This design was run with a modified .lib file in place of the original IHP SG13G2 PDK's. Gate delays, capacitances and power were changed (see the excerpt below), so these are not the results of the original IHP SG13G2. The PDK's .lef, .gds and wire RC files are unchanged.

File: config.mk
export PLATFORM = ihp-sg13g2
export DESIGN_NAME = traffic_timebase
export DESIGN_NICKNAME = d
export VERILOG_FILES = /design/src/rtl/traffic_timebase.sv
export SDC_FILE = /design/constraint.sdc
export NUM_CORES = 1
export LEC_CHECK = 0
export BUFFER_PORTS_ARGS = -buffer_cell sg13g2_buf_2
export CAP_MARGIN = 15
export CORE_AREA = 20 20 106 109
export DETAILED_ROUTE_END_ITERATION = 16
export DIE_AREA = 0 0 126 129
export LIB_FILES = /design/modified/sg13g2_stdcell_typ_1p20V_25C.lib
export PLACE_DENSITY = 0.88
export SLEW_MARGIN = 20
export SYNTH_ARGS = -nofsm -noshare
export SYNTH_HDL_FRONTEND = slang
export SYNTH_SLANG_ARGS = --single-unit
File: constraint.sdc
create_clock -name clk -period 2 [get_ports clk]
set_input_delay 0.4 -clock clk [delete_from_list [all_inputs] [get_ports clk]]
set_output_delay 0.4 -clock clk [all_outputs]
set_load 0.05 [all_outputs]
File: src/rtl/traffic_timebase.sv
// traffic_timebase: 0..99 cycle timer with tick/wrap pulses and free-running 25%/12.5% dimming PWM
module traffic_timebase #(
    parameter int CLK_HZ  = 100_000_000,
    parameter int TICK_HZ = 10,
    parameter int PWM_DIV = 1000
) (
    input  logic       clk,
    input  logic       rst_n,
    input  logic       run,
    input  logic       clr,
    output logic [6:0] ten_secs,
    output logic       tick,
    output logic       cycle_wrap,
    output logic       pwm_25,
    output logic       pwm_12p5
);
    localparam int TICK_DIV = CLK_HZ / TICK_HZ;
    localparam int PW = $clog2(TICK_DIV);
    localparam int DW = PWM_DIV > 1 ? $clog2(PWM_DIV) : 1;
    localparam logic [PW-1:0] PRE_LAST = PW'(TICK_DIV - 1);
    localparam logic [DW-1:0] DIV_LAST = DW'(PWM_DIV - 1);
    localparam logic [6:0] TEN_LAST = 7'd99;
    logic [PW-1:0] pre_cnt_q, pre_cnt_d;
    logic [6:0]    ten_q, ten_d;
    logic          tick_q, tick_d, wrap_q, wrap_d, tick_ev;
    logic [DW-1:0] div_q, div_d;
    logic [2:0]    ph_q, ph_d;
    logic          p25_q, p12_q;
    // clr wins over a coincident tick; run=0 freezes prescaler and position
    always_comb begin
        tick_ev   = run && !clr && pre_cnt_q == PRE_LAST;
        pre_cnt_d = clr ? '0 : !run ? pre_cnt_q : pre_cnt_q == PRE_LAST ? '0 : pre_cnt_q + PW'(1);
        ten_d     = clr ? 7'd0 : !tick_ev ? ten_q : ten_q == TEN_LAST ? 7'd0 : ten_q + 7'd1;
        tick_d    = tick_ev;
        wrap_d    = tick_ev && ten_q == TEN_LAST;
        div_d     = div_q == DIV_LAST ? '0 : div_q + DW'(1);
        ph_d      = div_q == DIV_LAST ? ph_q + 3'd1 : ph_q;
    end
    // cycle timer state and its registered pulses
    always_ff @(posedge clk or negedge rst_n) begin
        if (!rst_n) begin
            pre_cnt_q <= '0;
            ten_q     <= 7'd0;
            tick_q    <= 1'b0;
            wrap_q    <= 1'b0;
        end else begin
            pre_cnt_q <= pre_cnt_d;
            ten_q     <= ten_d;
            tick_q    <= tick_d;
            wrap_q    <= wrap_d;
        end
    end
    // PWM phase generator runs regardless of run/clr; outputs lag ph by one clock
    always_ff @(posedge clk or negedge rst_n) begin
        if (!rst_n) begin
            div_q <= '0;
            ph_q  <= 3'd0;
            p25_q <= 1'b0;
            p12_q <= 1'b0;
        end else begin
            div_q <= div_d;
            ph_q  <= ph_d;
            p25_q <= ph_q < 3'd2;
            p12_q <= ph_q == 3'd0;
        end
    end
    assign ten_secs   = ten_q;
    assign tick       = tick_q;
    assign cycle_wrap = wrap_q;
    assign pwm_25     = p25_q;
    assign pwm_12p5   = p12_q;
endmodule

File: ihp-sg13g2_excerpts/config.mk
# From ihp-sg13g2/config.mk (excerpt)
# The design's config.mk overrides what is set with ?=.
export DONT_USE_CELLS += \
sg13g2_lgcp_1 \
sg13g2_sighold \
sg13g2_slgcp_1 \
sg13g2_dfrbp_2
export CORE_MARGIN ?= 17.5
export PLACE_DENSITY ?= 0.65
export MIN_ROUTING_LAYER    ?= Metal2
export MAX_ROUTING_LAYER    ?= Metal5
File: ihp-sg13g2_excerpts/tech.lef
# From ihp-sg13g2/lef/sg13g2_tech.lef (excerpt)
LAYER Metal2
  TYPE ROUTING ;
  DIRECTION VERTICAL ;
  PITCH 0.48 ;
  WIDTH 0.20 ;
END Metal2
LAYER Metal3
  TYPE ROUTING ;
  DIRECTION HORIZONTAL ;
  PITCH 0.42 ;
  WIDTH 0.20 ;
END Metal3
LAYER Metal4
  TYPE ROUTING ;
  DIRECTION VERTICAL ;
  PITCH 0.48 ;
  WIDTH 0.20 ;
END Metal4
LAYER Metal5
  TYPE ROUTING ;
  DIRECTION HORIZONTAL ;
  PITCH 0.42 ;
  WIDTH 0.20 ;
END Metal5
# From ihp-sg13g2/lef/sg13g2_stdcell.lef (excerpt)
SITE CoreSite
  CLASS CORE ;
  SIZE 0.48 BY 3.78 ;
END CoreSite
File: ihp-sg13g2_excerpts/setRC.tcl
# From ihp-sg13g2/setRC.tcl (excerpt)
# Resistance in kohm and capacitance in pF, per um of wire. Final timing uses extracted values instead.
set_layer_rc -layer Metal2 -resistance 2.53519E-03 -capacitance 1.69121E-04
set_layer_rc -layer Metal3 -resistance 1.54329E-03 -capacitance 1.82832E-04
set_layer_rc -layer Metal4 -resistance 6.31424E-04 -capacitance 1.66454E-04
set_layer_rc -layer Metal5 -resistance 6.84051E-04 -capacitance 8.57431E-05
set_wire_rc -signal -resistance 2.07259E-03 -capacitance 1.73072E-04
set_wire_rc -clock -resistance 2.48603E-03 -capacitance 1.44812E-04
File: ihp-sg13g2_excerpts/modified/cells.lib
/* modified .lib (not the original values) */
/* An excerpt, not the whole library; the values are the modified ones that the flow read. Cells:
   for some kinds of gate, the type with the most instances after synthesis of the first run. Some
   cells of the worst setup path after synthesis of the first run are included. Some of that path's
   arcs have their delay table, with only the index points near the path's slews and loads. Where
   several tables fit an arc's edges, the slowest sets its delay; tables that set no delay on this
   path are left out. Further tables are examples, with their first few index points only. Other
   cells, attributes and tables are omitted. */
/* /design/modified/sg13g2_stdcell_typ_1p20V_25C.lib (modified) */
library (sg13g2_stdcell_typ_1p20V_25C) {
  delay_model : table_lookup;
  capacitive_load_unit (1,pf);
  leakage_power_unit : "1pW";
  time_unit : "1ns";
  voltage_unit : "1V";
  nom_voltage : 1.2;
  power_lut_template (POWER_7x7ds1) {
    variable_1 : input_transition_time;
    variable_2 : total_output_net_capacitance;
  }
  lu_table_template (TIMING_DELAY_7x7ds1) {
    variable_1 : input_net_transition;
    variable_2 : total_output_net_capacitance;
  }
  power_lut_template (passive_POWER_7x1ds1) {
    variable_1 : input_transition_time;
  }
  cell (sg13g2_a21oi_1) {
    area : 9.072;
    cell_leakage_power : 49.2251;
    pin (Y) {
      direction : "output";
      function : "!((A1*A2)+B1)";
      timing () {
        related_pin : "A1";
        timing_sense : negative_unate;
        timing_type : combinational;
        cell_rise (TIMING_DELAY_7x7ds1) {
          index_1 ("0.0186, 0.0966, 0.174");
          index_2 ("0.001, 0.0234");
          values ( \
            "0.0469102, 0.178703", \
            "0.0726478, 0.211162", \
            "0.0867366, 0.238452" \
          );
        }
      }
    }
    pin (A1) {
      direction : "input";
      capacitance : 0.00295364;
    }
    pin (A2) {
      direction : "input";
      capacitance : 0.0029885;
    }
    pin (B1) {
      direction : "input";
      capacitance : 0.00282072;
    }
  }
  cell (sg13g2_and4_1) {
    area : 14.5152;
    cell_leakage_power : 115.451;
    pin (X) {
      direction : "output";
      function : "(A*B*C*D)";
      timing () {
        related_pin : "A";
        timing_sense : positive_unate;
        timing_type : combinational;
        cell_rise (TIMING_DELAY_7x7ds1) {
          index_1 ("0.0186, 0.0966, 0.174");
          index_2 ("0.001, 0.0234");
          values ( \
            "0.0944399, 0.163219", \
            "0.119404, 0.188753", \
            "0.139793, 0.209903" \
          );
        }
      }
    }
    pin (A) {
      direction : "input";
      capacitance : 0.00220389;
    }
    pin (B) {
      direction : "input";
      capacitance : 0.00232108;
    }
    pin (C) {
      direction : "input";
      capacitance : 0.00231681;
    }
    pin (D) {
      direction : "input";
      capacitance : 0.00232421;
    }
  }
  cell (sg13g2_buf_1) {
    area : 7.2576;
    cell_leakage_power : 41.9205;
    pin (X) {
      direction : "output";
      function : "A";
    }
    pin (A) {
      direction : "input";
      capacitance : 0.00203705;
    }
  }
  cell (sg13g2_buf_8) {
    area : 23.5872;
    pin (X) {
      direction : "output";
      function : "A";
      timing () {
        related_pin : "A";
        timing_sense : positive_unate;
        timing_type : combinational;
        cell_rise (TIMING_DELAY_7x7ds1) {
          index_1 ("0.0186, 0.0966");
          index_2 ("0.001, 0.1872");
          values ( \
            "0.0558704, 0.128711", \
            "0.0936785, 0.167695" \
          );
        }
      }
    }
    pin (A) {
      direction : "input";
      capacitance : 0.0077092;
    }
  }
  cell (sg13g2_dfrbpq_1) {
    area : 48.9888;
    cell_leakage_power : 362.466;
    pin (Q) {
      direction : "output";
      function : "IQ";
      timing () {
        related_pin : "CLK";
        timing_sense : non_unate;
        timing_type : rising_edge;
        cell_rise (TIMING_DELAY_7x7ds1) {
          index_1 ("0.0186, 0.0966");
          index_2 ("0.001, 0.0234");
          values ( \
            "0.148496, 0.210478", \
            "0.184189, 0.246717" \
          );
        }
      }
    }
    pin (CLK) {
      direction : "input";
      capacitance : 0.00307434;
      internal_power () {
        rise_power (passive_POWER_7x1ds1) {
          index_1 ("0.0186, 0.0966, 0.174");
          values ( \
            "0.0109363, 0.0105539, 0.01058" \
          );
        }
      }
    }
    pin (D) {
      direction : "input";
      capacitance : 0.00157578;
    }
    pin (RESET_B) {
      direction : "input";
      capacitance : 0.00564619;
    }
    ff (IQ,IQN) {
      clear : "RESET_B'";
      clocked_on : "CLK";
      next_state : "D";
    }
  }
  cell (sg13g2_inv_1) {
    area : 5.4432;
    cell_leakage_power : 35.2818;
    pin (Y) {
      direction : "output";
      function : "!(A)";
      timing () {
        related_pin : "A";
        timing_sense : negative_unate;
        timing_type : combinational;
        cell_rise (TIMING_DELAY_7x7ds1) {
          index_1 ("0.0186, 0.0966");
          index_2 ("0.001, 0.0234, 0.039");
          values ( \
            "0.0183026, 0.0755582, 0.114042", \
            "0.0354517, 0.113367, 0.153384" \
          );
        }
      }
    }
    pin (A) {
      direction : "input";
      capacitance : 0.00306817;
    }
  }
  cell (sg13g2_mux2_1) {
    area : 18.144;
    cell_leakage_power : 187.218;
    pin (X) {
      direction : "output";
      function : "(!S*A0)+(S*A1)";
      timing () {
        related_pin : "A0";
        timing_sense : positive_unate;
        timing_type : combinational;
        cell_rise (TIMING_DELAY_7x7ds1) {
          index_1 ("0.0186, 0.0966, 0.174");
          index_2 ("0.001, 0.0234");
          values ( \
            "0.0575442, 0.108982", \
            "0.0834113, 0.135091", \
            "0.101014, 0.153344" \
          );
        }
      }
    }
    pin (A0) {
      direction : "input";
      capacitance : 0.00244688;
    }
    pin (A1) {
      direction : "input";
      capacitance : 0.00253846;
    }
    pin (S) {
      direction : "input";
      capacitance : 0.00444427;
    }
  }
  cell (sg13g2_nand3_1) {
    area : 9.072;
    cell_leakage_power : 34.8739;
    pin (Y) {
      direction : "output";
      function : "!(A*B*C)";
    }
    pin (A) {
      direction : "input";
      capacitance : 0.00270698;
    }
    pin (B) {
      direction : "input";
      capacitance : 0.00282892;
    }
    pin (C) {
      direction : "input";
      capacitance : 0.00280042;
    }
  }
  cell (sg13g2_nand4_1) {
    area : 10.8864;
    pin (Y) {
      direction : "output";
      function : "!(A*B*C*D)";
      timing () {
        related_pin : "D";
        timing_sense : negative_unate;
        timing_type : combinational;
        cell_fall (TIMING_DELAY_7x7ds1) {
          index_1 ("0.0186, 0.0966, 0.174");
          index_2 ("0.001, 0.0234, 0.039");
          values ( \
            "0.0771494, 0.242628, 0.356598", \
            "0.101178, 0.269686, 0.383992", \
            "0.117645, 0.291495, 0.406302" \
          );
        }
      }
    }
    pin (A) {
      direction : "input";
      capacitance : 0.00269877;
    }
    pin (B) {
      direction : "input";
      capacitance : 0.00282972;
    }
    pin (C) {
      direction : "input";
      capacitance : 0.00284733;
    }
    pin (D) {
      direction : "input";
      capacitance : 0.00281938;
    }
  }
  cell (sg13g2_nor2_1) {
    area : 7.2576;
    cell_leakage_power : 49.7541;
    pin (Y) {
      direction : "output";
      function : "!(A+B)";
      timing () {
        related_pin : "B";
        timing_sense : negative_unate;
        timing_type : combinational;
        cell_rise (TIMING_DELAY_7x7ds1) {
          index_1 ("0.0186, 0.0966");
          index_2 ("0.001, 0.0234");
          values ( \
            "0.036507, 0.172921", \
            "0.0600678, 0.209284" \
          );
        }
      }
      internal_power () {
        related_pin : "B";
        rise_power (POWER_7x7ds1) {
          index_1 ("0.0186, 0.0966, 0.174");
          index_2 ("0.001, 0.0234, 0.039");
          values ( \
            "0.00330643, 0.00392486, 0.00392857", \
            "0.00318295, 0.00354993, 0.00360251", \
            "0.00341104, 0.00351719, 0.00354537" \
          );
        }
      }
    }
    pin (A) {
      direction : "input";
      capacitance : 0.00297987;
    }
    pin (B) {
      direction : "input";
      capacitance : 0.00286068;
    }
  }
  cell (sg13g2_nor2_2) {
    area : 10.8864;
    pin (Y) {
      direction : "output";
      function : "!(A+B)";
      timing () {
        related_pin : "B";
        timing_sense : negative_unate;
        timing_type : combinational;
        cell_rise (TIMING_DELAY_7x7ds1) {
          index_1 ("0.0966, 0.174, 0.3294, 0.6408");
          index_2 ("0.001, 0.0234");
          values ( \
            "0.0531324, 0.137239", \
            "0.0640104, 0.166461", \
            "0.0790962, 0.211147", \
            "0.0989028, 0.274516" \
          );
        }
      }
    }
    pin (A) {
      direction : "input";
      capacitance : 0.00568725;
    }
    pin (B) {
      direction : "input";
      capacitance : 0.00549223;
    }
  }
  cell (sg13g2_o21ai_1) {
    area : 9.072;
    cell_leakage_power : 50.656;
    pin (Y) {
      direction : "output";
      function : "!((A1+A2)*B1)";
      timing () {
        related_pin : "A1";
        timing_sense : negative_unate;
        timing_type : combinational;
        cell_rise (TIMING_DELAY_7x7ds1) {
          index_1 ("0.0186, 0.0966, 0.174");
          index_2 ("0.001, 0.0234, 0.039");
          values ( \
            "0.070852, 0.237045, 0.350843", \
            "0.101069, 0.271394, 0.385492", \
            "0.120717, 0.300791, 0.415307" \
          );
        }
      }
    }
    pin (A1) {
      direction : "input";
      capacitance : 0.00431558;
    }
    pin (A2) {
      direction : "input";
      capacitance : 0.00427597;
    }
    pin (B1) {
      direction : "input";
      capacitance : 0.00410833;
    }
  }
  cell (sg13g2_or3_2) {
    area : 14.5152;
    cell_leakage_power : 120.973;
    pin (X) {
      direction : "output";
      function : "(A+B+C)";
      timing () {
        related_pin : "A";
        timing_sense : positive_unate;
        timing_type : combinational;
        cell_rise (TIMING_DELAY_7x7ds1) {
          index_1 ("0.0186, 0.0966, 0.174");
          index_2 ("0.001, 0.0468, 0.078");
          values ( \
            "0.0752134, 0.149607, 0.193974", \
            "0.119427, 0.194535, 0.238773", \
            "0.151105, 0.228261, 0.272371" \
          );
        }
      }
    }
    pin (A) {
      direction : "input";
      capacitance : 0.00279255;
    }
    pin (B) {
      direction : "input";
      capacitance : 0.00272326;
    }
    pin (C) {
      direction : "input";
      capacitance : 0.00258845;
    }
  }
  cell (sg13g2_xor2_1) {
    area : 14.5152;
    cell_leakage_power : 86.864;
    pin (X) {
      direction : "output";
      function : "(A^B)";
      timing () {
        related_pin : "B";
        timing_sense : positive_unate;
        timing_type : combinational;
        when : "!A";
        cell_fall (TIMING_DELAY_7x7ds1) {
          index_1 ("0.0186, 0.0966, 0.174");
          index_2 ("0.001, 0.0234");
          values ( \
            "0.11416, 0.200045", \
            "0.158171, 0.246093", \
            "0.188141, 0.278275" \
          );
        }
      }
      internal_power () {
        related_pin : "B";
        rise_power (POWER_7x7ds1) {
          index_1 ("0.0186, 0.0966");
          index_2 ("0.001, 0.0234, 0.039");
          values ( \
            "0.0122456, 0.011524, 0.011151", \
            "0.0110447, 0.010949, 0.010708" \
          );
        }
      }
    }
    pin (A) {
      direction : "input";
      capacitance : 0.0064347;
    }
    pin (B) {
      direction : "input";
      capacitance : 0.00575188;
    }
  }
}
The following results are with the modified .lib, not the original.
* Word level (Yosys, flattened, before mapping)
Index checks and enable logic that the tools add are counted.
Word-level totals: input port bits 4, register bits after elaboration 48
Cells by class: multiplexer cells 7, equal/unequal tests 3, $add $sub $neg 4, reduce and logical (&&, ||, !) cells 7, order comparisons 1
Operators by type and width (count):
- $mux W24 | 3
- $add A24 B1 Y24 const B | 1
- $eq A24 B24 Y1 const B | 1
- $mux W7 | 3
- $add A10 B1 Y10 const B | 1
- $eq A10 B10 Y1 const B | 1
- $mux W10 | 1
- $add A7 B1 Y7 const B | 1
- $eq A7 B7 Y1 const B | 1
- $reduce_bool A2 Y1 | 2
- $add A3 B1 Y3 const B | 1
- $logic_and A1 B1 Y1 | 3
- $logic_not A3 Y1 | 1
- $lt A3 B2 Y1 const B | 1
- $logic_not A1 Y1 | 1

* Logic depth before layout (Yosys ltp)
Gate-level depths: netlist of the first run.
word-level depth 5, gate-level depth with buffers 8

* Least setup slack after synthesis of the first run
OpenSTA, ideal clock, no wires.
kind input-to-reg, start point in run, end point reg pre_cnt_q[18], data arrival time 1198 ps, cell stages on the path 6, data required time 1882 ps, slack 685 ps, setup time 118 ps, buffers on the path 1, cells stage by stage buf_8 -> nand4_1 -> nor2_2 -> nand4_1 -> xor2_1 -> nor2_1
Between the ends: cells in the longest elaborated chain, start to end 1
Ends and longest elaborated chain:
- from (decl) | RTL line 9 | input logic run,
- $reduce_bool A2 Y1 (no source line)
- to (signal assigned) | RTL line 47 | pre_cnt_q <= pre_cnt_d;
- to (decl) | RTL line 23 | logic [PW-1:0] pre_cnt_q, pre_cnt_d;
Every way passes these cells. A chain may end at the register's enable or synchronous reset.

* Worst setup path after layout of the first run
start point reg pre_cnt_q[0], end point reg ten_q[3] (netlist: ten_secs[3])
Between the ends: cells in the longest elaborated chain, start to end 3
Ends and longest elaborated chain:
- $eq A24 B24 Y1 | RTL line 31 | tick_ev = run && !clr && pre_cnt_q == PRE_LAST;
- $logic_and A1 B1 Y1 | RTL line 31
- $reduce_bool A2 Y1 (no source line)
- to (signal assigned) | RTL line 48 | ten_q <= ten_d;
- to (decl) | RTL line 24 | logic [6:0] ten_q, ten_d;
Every way passes these cells.

* The excerpt's cells in the synthesized netlist of the first run
Instances and area:
- dfrbpq_1 | count 48, area 2351.5 µm²
- nor2_1 | count 35, area 254.0 µm²
- xor2_1 | count 19, area 275.8 µm²
- nand3_1 | count 18, area 163.3 µm²
- nand4_1 | count 12, area 130.6 µm²
- a21oi_1 | count 9, area 81.6 µm²
- o21ai_1 | count 8, area 72.6 µm²
- inv_1 | count 6, area 32.7 µm²
- and4_1 | count 5, area 72.6 µm²
- or3_2 | count 4, area 58.1 µm²
- buf_1 | count 3, area 21.8 µm²
- buf_8 | count 1, area 23.6 µm²
- mux2_1 | count 1, area 18.1 µm²
- nor2_2 | count 1, area 10.9 µm²
- types not in the excerpt (18) | count 68, area 798.3 µm²
- all cells | count 238, area 4365.4 µm²

* Worst setup path after synthesis of the first run, arc by arc
OpenSTA, ideal clock, no wires.
Start of the path: kind input-to-reg, arrival at the input port 0.4000 ns
Arcs:
- buf_8 | timing arc A -> X, edge in and out rise -> rise, slew at the input 0.0000 ns, fanout 10, load 0.0333 pF, arc delay 0.0594 ns
- nand4_1 | timing arc D -> Y, edge in and out rise -> fall, slew at the input 0.0291 ns, fanout 3, load 0.0163 pF, arc delay 0.1938 ns
- nor2_2 | timing arc B -> Y, edge in and out fall -> rise, slew at the input 0.1987 ns, fanout 7, load 0.0232 pF, arc delay 0.1728 ns
- nand4_1 | timing arc D -> Y, edge in and out rise -> fall, slew at the input 0.1460 ns, fanout 1, load 0.0057 pF, arc delay 0.1474 ns
- xor2_1 | timing arc B -> X, edge in and out fall -> fall, slew at the input 0.1021 ns, fanout 1, load 0.0028 pF, arc delay 0.1673 ns
- nor2_1 | timing arc B -> Y, edge in and out fall -> rise, slew at the input 0.0739 ns, fanout 1, load 0.0016 pF, arc delay 0.0569 ns
End of the path: data arrival time 1.1977 ns, data required time 1.8825 ns, slack 0.6848 ns

The following results are with the modified .lib, not the original.
==> impl_metrics.yaml, run 1 <==
timing:
  setup_viol: 0
  fin_setup_tns_ns: 0
  hold_viol: 0
  slew_headroom_pct: 86.5
  drv_fanout: 0
  slew_violations: 0
  fin_skew_ns: 0.00557
  fin_crit_sh_pct: 78.3
  fin_crit_ns: 1.57
  max_freq_mhz: 639
  max_slew.worst_pin.slew_ns: 0.338
  rsz0062_at_grt: "false"
route:
  metal4_length_microns: 108
  wl_metal2_mm: 3.51
  wl_per_cell_microns: 22.2
  drt-initial-drc-count: 87
  firstDrtPassIters: 4
  ant_nets: 0
  wl_mm: 6.06
  via_per_inst: 6.27
  post-route-drc-count: 0
  vias: 1711
  dr_wl_metal3_mm: 2.45
layout:
  final_cell_mix: "48 x dfrbpq_1, 35 x nor2_1, 19 x xor2_1"
  layout-drive-gt1-share_pct: 12.8
  stdcell_count: 273
  final_common_cell: "dfrbpq_1"
  num_antenna_cells: 0
  area_growth_pct: 6.48
  fillers: 345
  nNetsFinal: 279
worst_hold_path:
  hold_depth: 1
  worstHoldPathType: "reg2reg"
clock_tree:
  cts_sinks: 48
  postCtsSetupRepairBufs: 0
  clk_latency_ns: 0.22
  cts_buffers: 9
  clk_path_buf_depth: 2
  cts_root_buf: "buf_4"
  htreeDepth: 3
  cts_hold_buf: 0
  cts_tree: "built"
  cts_resized: 0
  clk_pin_slew_ns: 0.05
die:
  ios: 15
  die_x_microns: 126
  initial_utilization_pct: 61.4
  die_h_microns: 129
  n_tap_cell: 0
  core.rowCount: 22
  core_sq_um: 7110
  die-area_sq_um: 16300
synthesis:
  avgSynthCellArea_sq_um: 18.3
  yosys.area_share.xor_xnor_pct: 10.6
  synthMuxAreaShare_pct: 0.416
  ys_seq_area_share_pct: 53.9
  synth_compound_area_share_pct: 4.45
  synthCells: 238
  synthSimpleGateAreaFrac_pct: 27.5
  synth_nets: 242
  ys_types: 32
  ys_ff_latch: 48
  syn-cell-area_sq_um: 4370
  ys_warn_count: 1
  synth_comb_area_leader: "simple AND/OR/NAND/NOR gates"
global_route:
  antenna_found_initial: 0
  grt_max_degree: 9
  grt_usage_pct: 5.46
  grt_pass1_wl_mm: 9.96
  overflow: 0
  grt_pass1_vias: 1747
power_and_ir_drop:
  power_mw: 1.71
  ir_worst_vdd_mv: 3.47
  power.density_nw_per_um2: 368
  power_leakage_nw: 95.1
setup_path:
  cp-end-kind: "register"
  start_kind: "register"
  worstPathRequired_ns: 2.10
  reg2reg_depth: 6
  crit_arrival_ns: 1.67
  path_max_fanout: 7
  worstSetupPathType: "reg2reg"
placement:
  dp.cells: 264
  globalplace.congestion: 0.456
  hpwlAfterDp_mm: 4.59
  io_buffers: 14
flow_run:
  maxCapViolations: 0
outcome:
  status: "finished, final reports clean"
metal layers:
metal | track usage [%] | share of wire [%]
Metal3 | 8.26 | 40
Metal4 | 0 | 1.8
Metal5 | 0 | 0
Metal2 | 14.4 | 58
report_power, final:
part / internal, mW / switching, mW / total, mW
registers: 1.27 / 0.00453 / 1.28
clock network: 0.194 / 0.194 / 0.388
logic: 0.0159 / 0.0293 / 0.0452
total: 1.48 / 0.228 / 1.71
logic make-up (layout without fill, tap and decap cells):
| family | count (synthesis) | after routing |
|---|---|---|
| simple gates | 125 | 125 |
| flops | 48 | 48 |
| xor+xnor | 32 | 32 |
| compound gates | 20 | 20 |
| buf+inv | 12 | 47 |
| mux | 1 | 1 |
cells in the mapped netlist, drive strengths merged:
| master | n | area, sq um |
|---|---|---|
| a22oi | 1 | 10.8 |
| nand2 | 17 | 123 |
| nand2b | 4 | 36.3 |
| nor4 | 6 | 98.0 |
| nor2b | 5 | 45.4 |
| or3 | 4 | 58.1 |
| buf | 6 | 105 |
| dfrbpq | 48 | 2350 |
| a221oi | 1 | 14.5 |
| nor2 | 36 | 265 |
| nor3 | 7 | 85.3 |
| nand3 | 18 | 163 |
| and3 | 1 | 12.7 |
| nand4 | 12 | 131 |
| or4 | 2 | 29.0 |
| mux2 | 1 | 18.1 |
| a21oi | 10 | 96.2 |
| and4 | 5 | 72.6 |
| inv | 6 | 32.7 |
| o21ai | 8 | 72.6 |
| nand3b | 2 | 25.4 |
| xnor2 | 13 | 189 |
| or2 | 1 | 9.07 |
| and2 | 5 | 45.4 |
| xor2 | 19 | 276 |
stage by stage:
stage	hold slack [ns]	util, %	instance area (sq um)	worst slack (ns)
2_1_floorplan	0.243	-	4370	0.685
3_3_place_gp	0.257	63.6	4520	0.460
3_5_place_dp	0.258	63.6	4520	0.425
4_1_cts	0.270	65.4	4650	0.443
5_1_grt	0.287	65.4	4650	0.319
6_report	0.269	65.4	4650	0.434
sequential cells by signal (all words and copies together) (netlist names):
signal / flops
tick: 1
ten_secs: 7
div_q: 10
pre_cnt_q: 24
pwm_25: 1
pwm_12p5: 1
cycle_wrap: 1
ph_q: 3
worst paths after layout:
check | slack, ns | endpoint | startpoint
setup / recovery | 0.43 | ten_secs[3] | pre_cnt_q[0]
hold / removal | 0.27 | pwm_25 | ph_q[2]
setup reg to reg | 0.43 | ten_secs[3] | pre_cnt_q[0]
hold reg to reg | 0.27 | pwm_25 | ph_q[2]
max in group asynchronous | 1.09 | pre_cnt_q[3] | rst_n
min in group asynchronous | 0.37 | ph_q[0] | rst_n
cell type report:
cell class,count,area (sq um),area share [%]
inverter,6,32.7,0.703
multi-input combinational,178,1880,40.4
sequential,48,2350,50.6
clock buffer,9,131,2.81
timing repair buffer,32,258,5.54
worst max-delay path: stages, from the launching register on:
cell,delay (ns)
dfrbpq_1,0.23
nand4_1,0.24
nor3_2,0.17
nand4_1,0.33
buf_1,0.21
or3_2,0.20
a21oi_1,0.08
Note: power is estimated with default switching activity, not from simulation.
==> run 2: changes to the inputs <==
--- a/config.mk
+++ b/config.mk
@@ -7,11 +7,11 @@
 export LEC_CHECK = 0
 export BUFFER_PORTS_ARGS = -buffer_cell sg13g2_buf_2
 export CAP_MARGIN = 15
-export CORE_AREA = 20 20 106 109
+export CORE_AREA = 20 20 108 111
 export DETAILED_ROUTE_END_ITERATION = 16
-export DIE_AREA = 0 0 126 129
+export DIE_AREA = 0 0 128 131
 export LIB_FILES = /design/modified/sg13g2_stdcell_typ_1p20V_25C.lib
-export PLACE_DENSITY = 0.88
+export PLACE_DENSITY = 0.85
 export SLEW_MARGIN = 20
 export SYNTH_ARGS = -nofsm -noshare
 export SYNTH_HDL_FRONTEND = slang
==> constraint.sdc (replaced) <==
create_clock -name clk -period 1.5 [get_ports clk]
set_input_delay 0.3 -clock clk [delete_from_list [all_inputs] [get_ports clk]]
set_output_delay 0.3 -clock clk [all_outputs]
set_load 0.05 [all_outputs]
The following results are with the modified .lib, not the original.
==> run 2 against run 1 <==
Against the previous run:
- clock skew decreased by 0.0016 ns
- sequential cell count unchanged
- critical path type unchanged
- register-to-register slack got worse by 0.27 ns
==> impl_metrics.yaml, run 2 (synthesized netlist as in run 1, its figures left out) <==
outcome:
  status: "finished, final reports clean"
layout:
  largest_register_ffs: 24
  postLayoutCellArea_sq_um: 4670
  layout-drive-gt1-share_pct: 13.8
  max_flop_register: "pre_cnt_q"
  final_common_cell: "dfrbpq_1"
  final_cell_mix: "48 x dfrbpq_1, 35 x nor2_1, 19 x xor2_1"
  nNetsFinal: 281
  num_antenna_cells: 0
  area_growth_pct: 7.07
global_route:
  grt_max_degree: 9
  grt_pass1_vias: 1758
  busiest_layer: "Metal2"
  antenna_found_initial: 0
  grt_pass1_wl_mm: 10.4
  grt_usage_pct: 5.56
  use_metal2_pct: 15.6
  metal3_usage_pct: 7.50
  grt.metal4_usage_pct: 0
  overflow: 0
die:
  die-area_sq_um: 16800
  core.rowCount: 23
  n_tap_cell: 0
  die_x_microns: 128
  core_sq_um: 7640
  initial_utilization_pct: 57.2
  ios: 15
  die_h_microns: 131
setup_path:
  critPathSlowestCell: "dfrbpq_1"
  worstPathRequired_ns: 1.61
  cp-end-kind: "register"
  cp_slowest_stage_delay_ns: 0.20
  crit_chain: "nor4_1 > nor2b_1 > nand4_1 > buf_1 > buf_2 > or3_2 > a21oi_1"
  start_kind: "register"
  path_max_fanout: 7
  crit_arrival_ns: 1.44
  worstSetupPathType: "reg2reg"
route:
  post-route-drc-count: 0
  drt-initial-drc-count: 78
  wl_per_cell_microns: 23.3
  firstDrtPassIters: 4
  metal4_length_microns: 122
  dr_wl_metal3_mm: 2.50
  via_per_inst: 6.24
  wl_mm: 6.42
  wl_metal2_mm: 3.79
  ant_nets: 0
  vias: 1717
timing:
  max_freq_mhz: 749
  drv_fanout: 0
  fin_crit_ns: 1.34
  fin_skew_ns: 0.00393
  max_slew.worst_pin.slew_ns: 0.349
  fin_setup_tns_ns: 0
  hold_viol: 0
  setup_slack_ns: 0.164
  slew_headroom_pct: 86.1
  setup_viol: 0
  fin_crit_sh_pct: 89.1
  slew_violations: 0
  rsz0062_at_grt: "false"
clock_tree:
  cts_buffers: 9
  clk_pin_slew_ns: 0.04
  htreeDepth: 3
  cts_root_buf: "buf_4"
  clk_latency_ns: 0.23
  cts_sinks: 48
  postCtsSetupRepairBufs: 0
  cts_tree: "built"
  clk_path_buf_depth: 2
  cts_hold_buf: 0
  cts_resized: 0
power_and_ir_drop:
  power_mw: 2.29
  power_leakage_nw: 111
  power.density_nw_per_um2: 491
  ir_worst_vdd_mv: 5.39
worst_hold_path:
  worstHoldPathType: "in2reg"
placement:
  place_ws_ns: 0.138
  globalplace.congestion: 0.457
  hpwlAfterDp_mm: 4.90
  place_area_sq_um: 4540
  io_buffers: 14
flow_run:
  maxCapViolations: 0
## run 2: cell count changes in the layout (fill, tap and decap cells not counted)
cell   change
buf_1      -1
buf_2      +2
buf_4      +1
## run 2: report_power, final
part / switching (mW) / internal (mW)
combinational: 0.0393 / 0.0217
sequential: 0.00619 / 1.70
clock: 0.268 / 0.258
## run 2: critical path, delay by kind of cell, from the launching register on
| family | cells | cell delay, ns |
|---|---|---|
| simple gates | 4 | 0.64 |
| buf+inv | 2 | 0.29 |
| flops | 1 | 0.20 |
| compound gates | 1 | 0.08 |
## run 2: metrics by stage
stage / hold slack [ns] / util (%) / std cells
after global routing: 0.211 / 61.2 / 275
after CTS: 0.219 / 61.2 / 275
after floorplan: 0.243 / - / 238
after global placement: 0.251 / 59.5 / 266
final: 0.227 / 61.2 / 275
after detailed placement: 0.260 / 59.5 / 266
## run 2: worst paths after layout
check | from | endpoint | slack, ns | depth (start not counted)
min in group asynchronous | rst_n | div_q[8] | 0.29 | 1
worst max register to register | pre_cnt_q[11] | ten_secs[1] | 0.16 | 7
worst min register to register | ph_q[2] | pwm_25 | 0.26 | 1
max in group asynchronous | rst_n | pre_cnt_q[10] | 0.83 | 3
worst max-delay path | pre_cnt_q[11] | ten_secs[1] | 0.16 | 7
worst min-delay path | clr | pre_cnt_q[2] | 0.23 | 2
## run 2: layout make-up
type	instances	area (sq um)
flip-flops and latches	48	2350
repair buffers	34	283
fillers	394	2960
inverters	6	32.7
multi-input cells	178	1880
clock buffers	9	131
## run 2: layer usage
metal / vias up / share of wire (%)
Metal1: 938 / -
Metal2: 752 / 59
Metal3: 27 / 39
Metal4: 0 / 1.9
Metal5: - / 0
==> run 3: changes to the inputs <==
--- a/config.mk
+++ b/config.mk
@@ -7,12 +7,13 @@
 export LEC_CHECK = 0
 export BUFFER_PORTS_ARGS = -buffer_cell sg13g2_buf_2
 export CAP_MARGIN = 15
-export CORE_AREA = 20 20 108 111
+export CORE_AREA = 20 20 116 110
 export DETAILED_ROUTE_END_ITERATION = 16
-export DIE_AREA = 0 0 128 131
+export DIE_AREA = 0 0 136 130
 export LIB_FILES = /design/modified/sg13g2_stdcell_typ_1p20V_25C.lib
-export PLACE_DENSITY = 0.85
+export PLACE_DENSITY = 0.83
 export SLEW_MARGIN = 20
 export SYNTH_ARGS = -nofsm -noshare
 export SYNTH_HDL_FRONTEND = slang
 export SYNTH_SLANG_ARGS = --single-unit
+export TNS_END_PERCENT = 1
==> constraint.sdc (replaced) <==
create_clock -name clk -period 1.1 [get_ports clk]
set_input_delay 0.22 -clock clk [delete_from_list [all_inputs] [get_ports clk]]
set_output_delay 0.22 -clock clk [all_outputs]
set_load 0.05 [all_outputs]
The following results are with the modified .lib, not the original.
==> run 3 against run 2 <==
Against the previous run:
- the flow now finishes with violations (negative setup slack)
- largest power group unchanged
- critical path depth is the same
- non-clock buffer count grew 63
- count of clock-buffer cells in the layout grew 7
- cell count grew 25%
- maximum frequency grew 6.8%
- largest cell class unchanged
- core utilization grew 2.4 points
==> impl_metrics.yaml, run 3 (synthesized netlist as in run 1, its figures left out) <==
setup_path:
  crit_arrival_ns: 1.36
  cp_slowest_stage_delay_ns: 0.19
  timing.rr.start: "pre_cnt_q[13]"
  r2r_end: "ten_secs[2]"
  worstPathRequired_ns: 1.21
  worstSetupPathType: "reg2reg"
  timing.critical_path.from: "pre_cnt_q[13]"
  cp-end-kind: "register"
  crit_family: "simple AND/OR/NAND/NOR gates"
  reg2reg_depth: 7
  critPathSlowestCell: "dfrbpq_2"
  crit_chain: "nor4_2 > nor2b_2 > nand4_1 > buf_4 > buf_1 > or4_1 > a21oi_2"
  start_kind: "register"
  r2r_slack_ns: -0.15
  path_max_fanout: 8
  critPathBufInv: 2
outcome:
  violations: "negative setup slack"
  status: "finished with violations"
timing:
  drv_fanout: 0
  max_slew.worst_pin.slew_ns: 0.252
  fin_setup_tns_ns: -1.60
  fin_crit_ns: 1.25
  fin_skew_ns: 0.00821
  hold_viol: 0
  fin_crit_sh_pct: 114
  setup_viol: 23
  setup_slack_ns: -0.151
  max_freq_mhz: 799
  slew_headroom_pct: 89.9
  slew_violations: 0
  rsz0062_at_grt: "true"
worst_hold_path:
  worstHoldPathType: "in2async"
layout:
  fillers: 409
  layout-drive-gt1-share_pct: 18.3
  multiInputGateArea_sq_um: 1920
  final_common_cell: "buf_1"
  num_antenna_cells: 0
  max_flop_register: "pre_cnt_q"
  nNetsFinal: 344
  postLayoutCellArea_sq_um: 5280
  largest_register_ffs: 24
  final_cell_mix: "73 x buf_1, 44 x dfrbpq_1, 34 x nor2_1"
  area_growth_pct: 21.0
  regArea_sq_um: 2360
placement:
  io_buffers: 14
  place_ws_ns: -0.144
  globalplace.congestion: 0.456
  place_area_sq_um: 5000
  hpwlAfterDp_mm: 5.32
die:
  die_x_microns: 136
  die-area_sq_um: 17700
  core.rowCount: 23
  initial_utilization_pct: 52.6
  core_sq_um: 8300
  die_h_microns: 130
  ios: 15
  n_tap_cell: 0
clock_tree:
  htreeDepth: 3
  clk_path_buf_depth: 2
  cts_tree: "built"
  cts_root_buf: "buf_4"
  clk_latency_ns: 0.23
  cts_buffers: 9
  clk_pin_slew_ns: 0.05
  cts_sinks: 48
global_route:
  grt_max_degree: 9
  antenna_found_initial: 0
  grt_usage_pct: 5.79
  overflow: 0
  grt_pass1_vias: 2023
  grt_pass1_wl_mm: 11.8
flow_run:
  maxCapViolations: 0
power_and_ir_drop:
  ir_worst_vdd_mv: 5.60
  power_leakage_nw: 116
  power.density_nw_per_um2: 616
route:
  wl_per_cell_microns: 20.4
  vias: 1990
  firstDrtPassIters: 4
  via_per_inst: 5.77
  ant_nets: 0
  post-route-drc-count: 0
  wl_mm: 7.04
  drt-initial-drc-count: 133
[run 3: changes by cell type in the layout (fill, tap and decap cells not counted), moves of 2 or more]
cell	previous run	this run
buf_2	16	27
a21oi_1	9	6
buf_1	17	73
buf_4	10	12
a21oi_2	1	4
dfrbpq_1	48	44
dfrbpq_2	0	4
[run 3: worst max path at each step]
| stage | end | slack (ns) | cells after the start |
|---|---|---|---|
| floorplan | pre_cnt_q[12] | -0.03 | 5 |
| global placement | ten_secs[1] | -0.1 | 7 |
| detailed placement | ten_secs[5] | -0.14 | 7 |
| CTS | ten_secs[1] | -0.1 | 8 |
| global route | ten_secs[2] | -0.21 | 8 |
| finish | ten_secs[2] | -0.15 | 7 |
[run 3: layout make-up]
type / instances / share of cell area [%]
Clock buffer: 16 / 3.44
Sequential cell: 48 / 44.7
Inverter: 6 / 0.618
Timing Repair Buffer: 97 / 15.0
Multi-Input combinational cell: 178 / 36.3
[run 3: power breakdown]
part           switching (mW)  total [mW]  internal (mW)
Combinational          0.0640       0.104         0.0405
Clock                   0.392       0.828          0.436
Sequential            0.00456        2.32           2.32
[run 3: metal layers]
metal | vias up | wire (microns) | share of wire (%) | track usage [%]
Metal1 | 1067 | - | - | -
Metal2 | 869 | 4030 | 57 | 15.4
Metal3 | 54 | 2740 | 39 | 8.43
Metal4 | 0 | 264 | 3.8 | 0
Metal5 | - | 0 | 0 | 0
[run 3: metrics by stage]
stage	power [mW]	std cells	utilization (%)	hold slack, ns
finish	3.25	345	63.6	0.228
global route	3.34	345	63.6	0.218
CTS	3.27	341	62.9	0.225
detailed placement	2.46	323	60.2	0.269
global placement	2.45	323	60.2	0.258
floorplan	2.40	238	-	0.243
[run 3: timing repair]
action                                  in CTS  in global routing
pin swaps                                   12                 12
endpoints found under the setup margin      26                 29
resized for setup                            9                  6
setup buffers                                2                  4
endpoints found under the hold margin        0                  0
hold buffers                                 0                  0
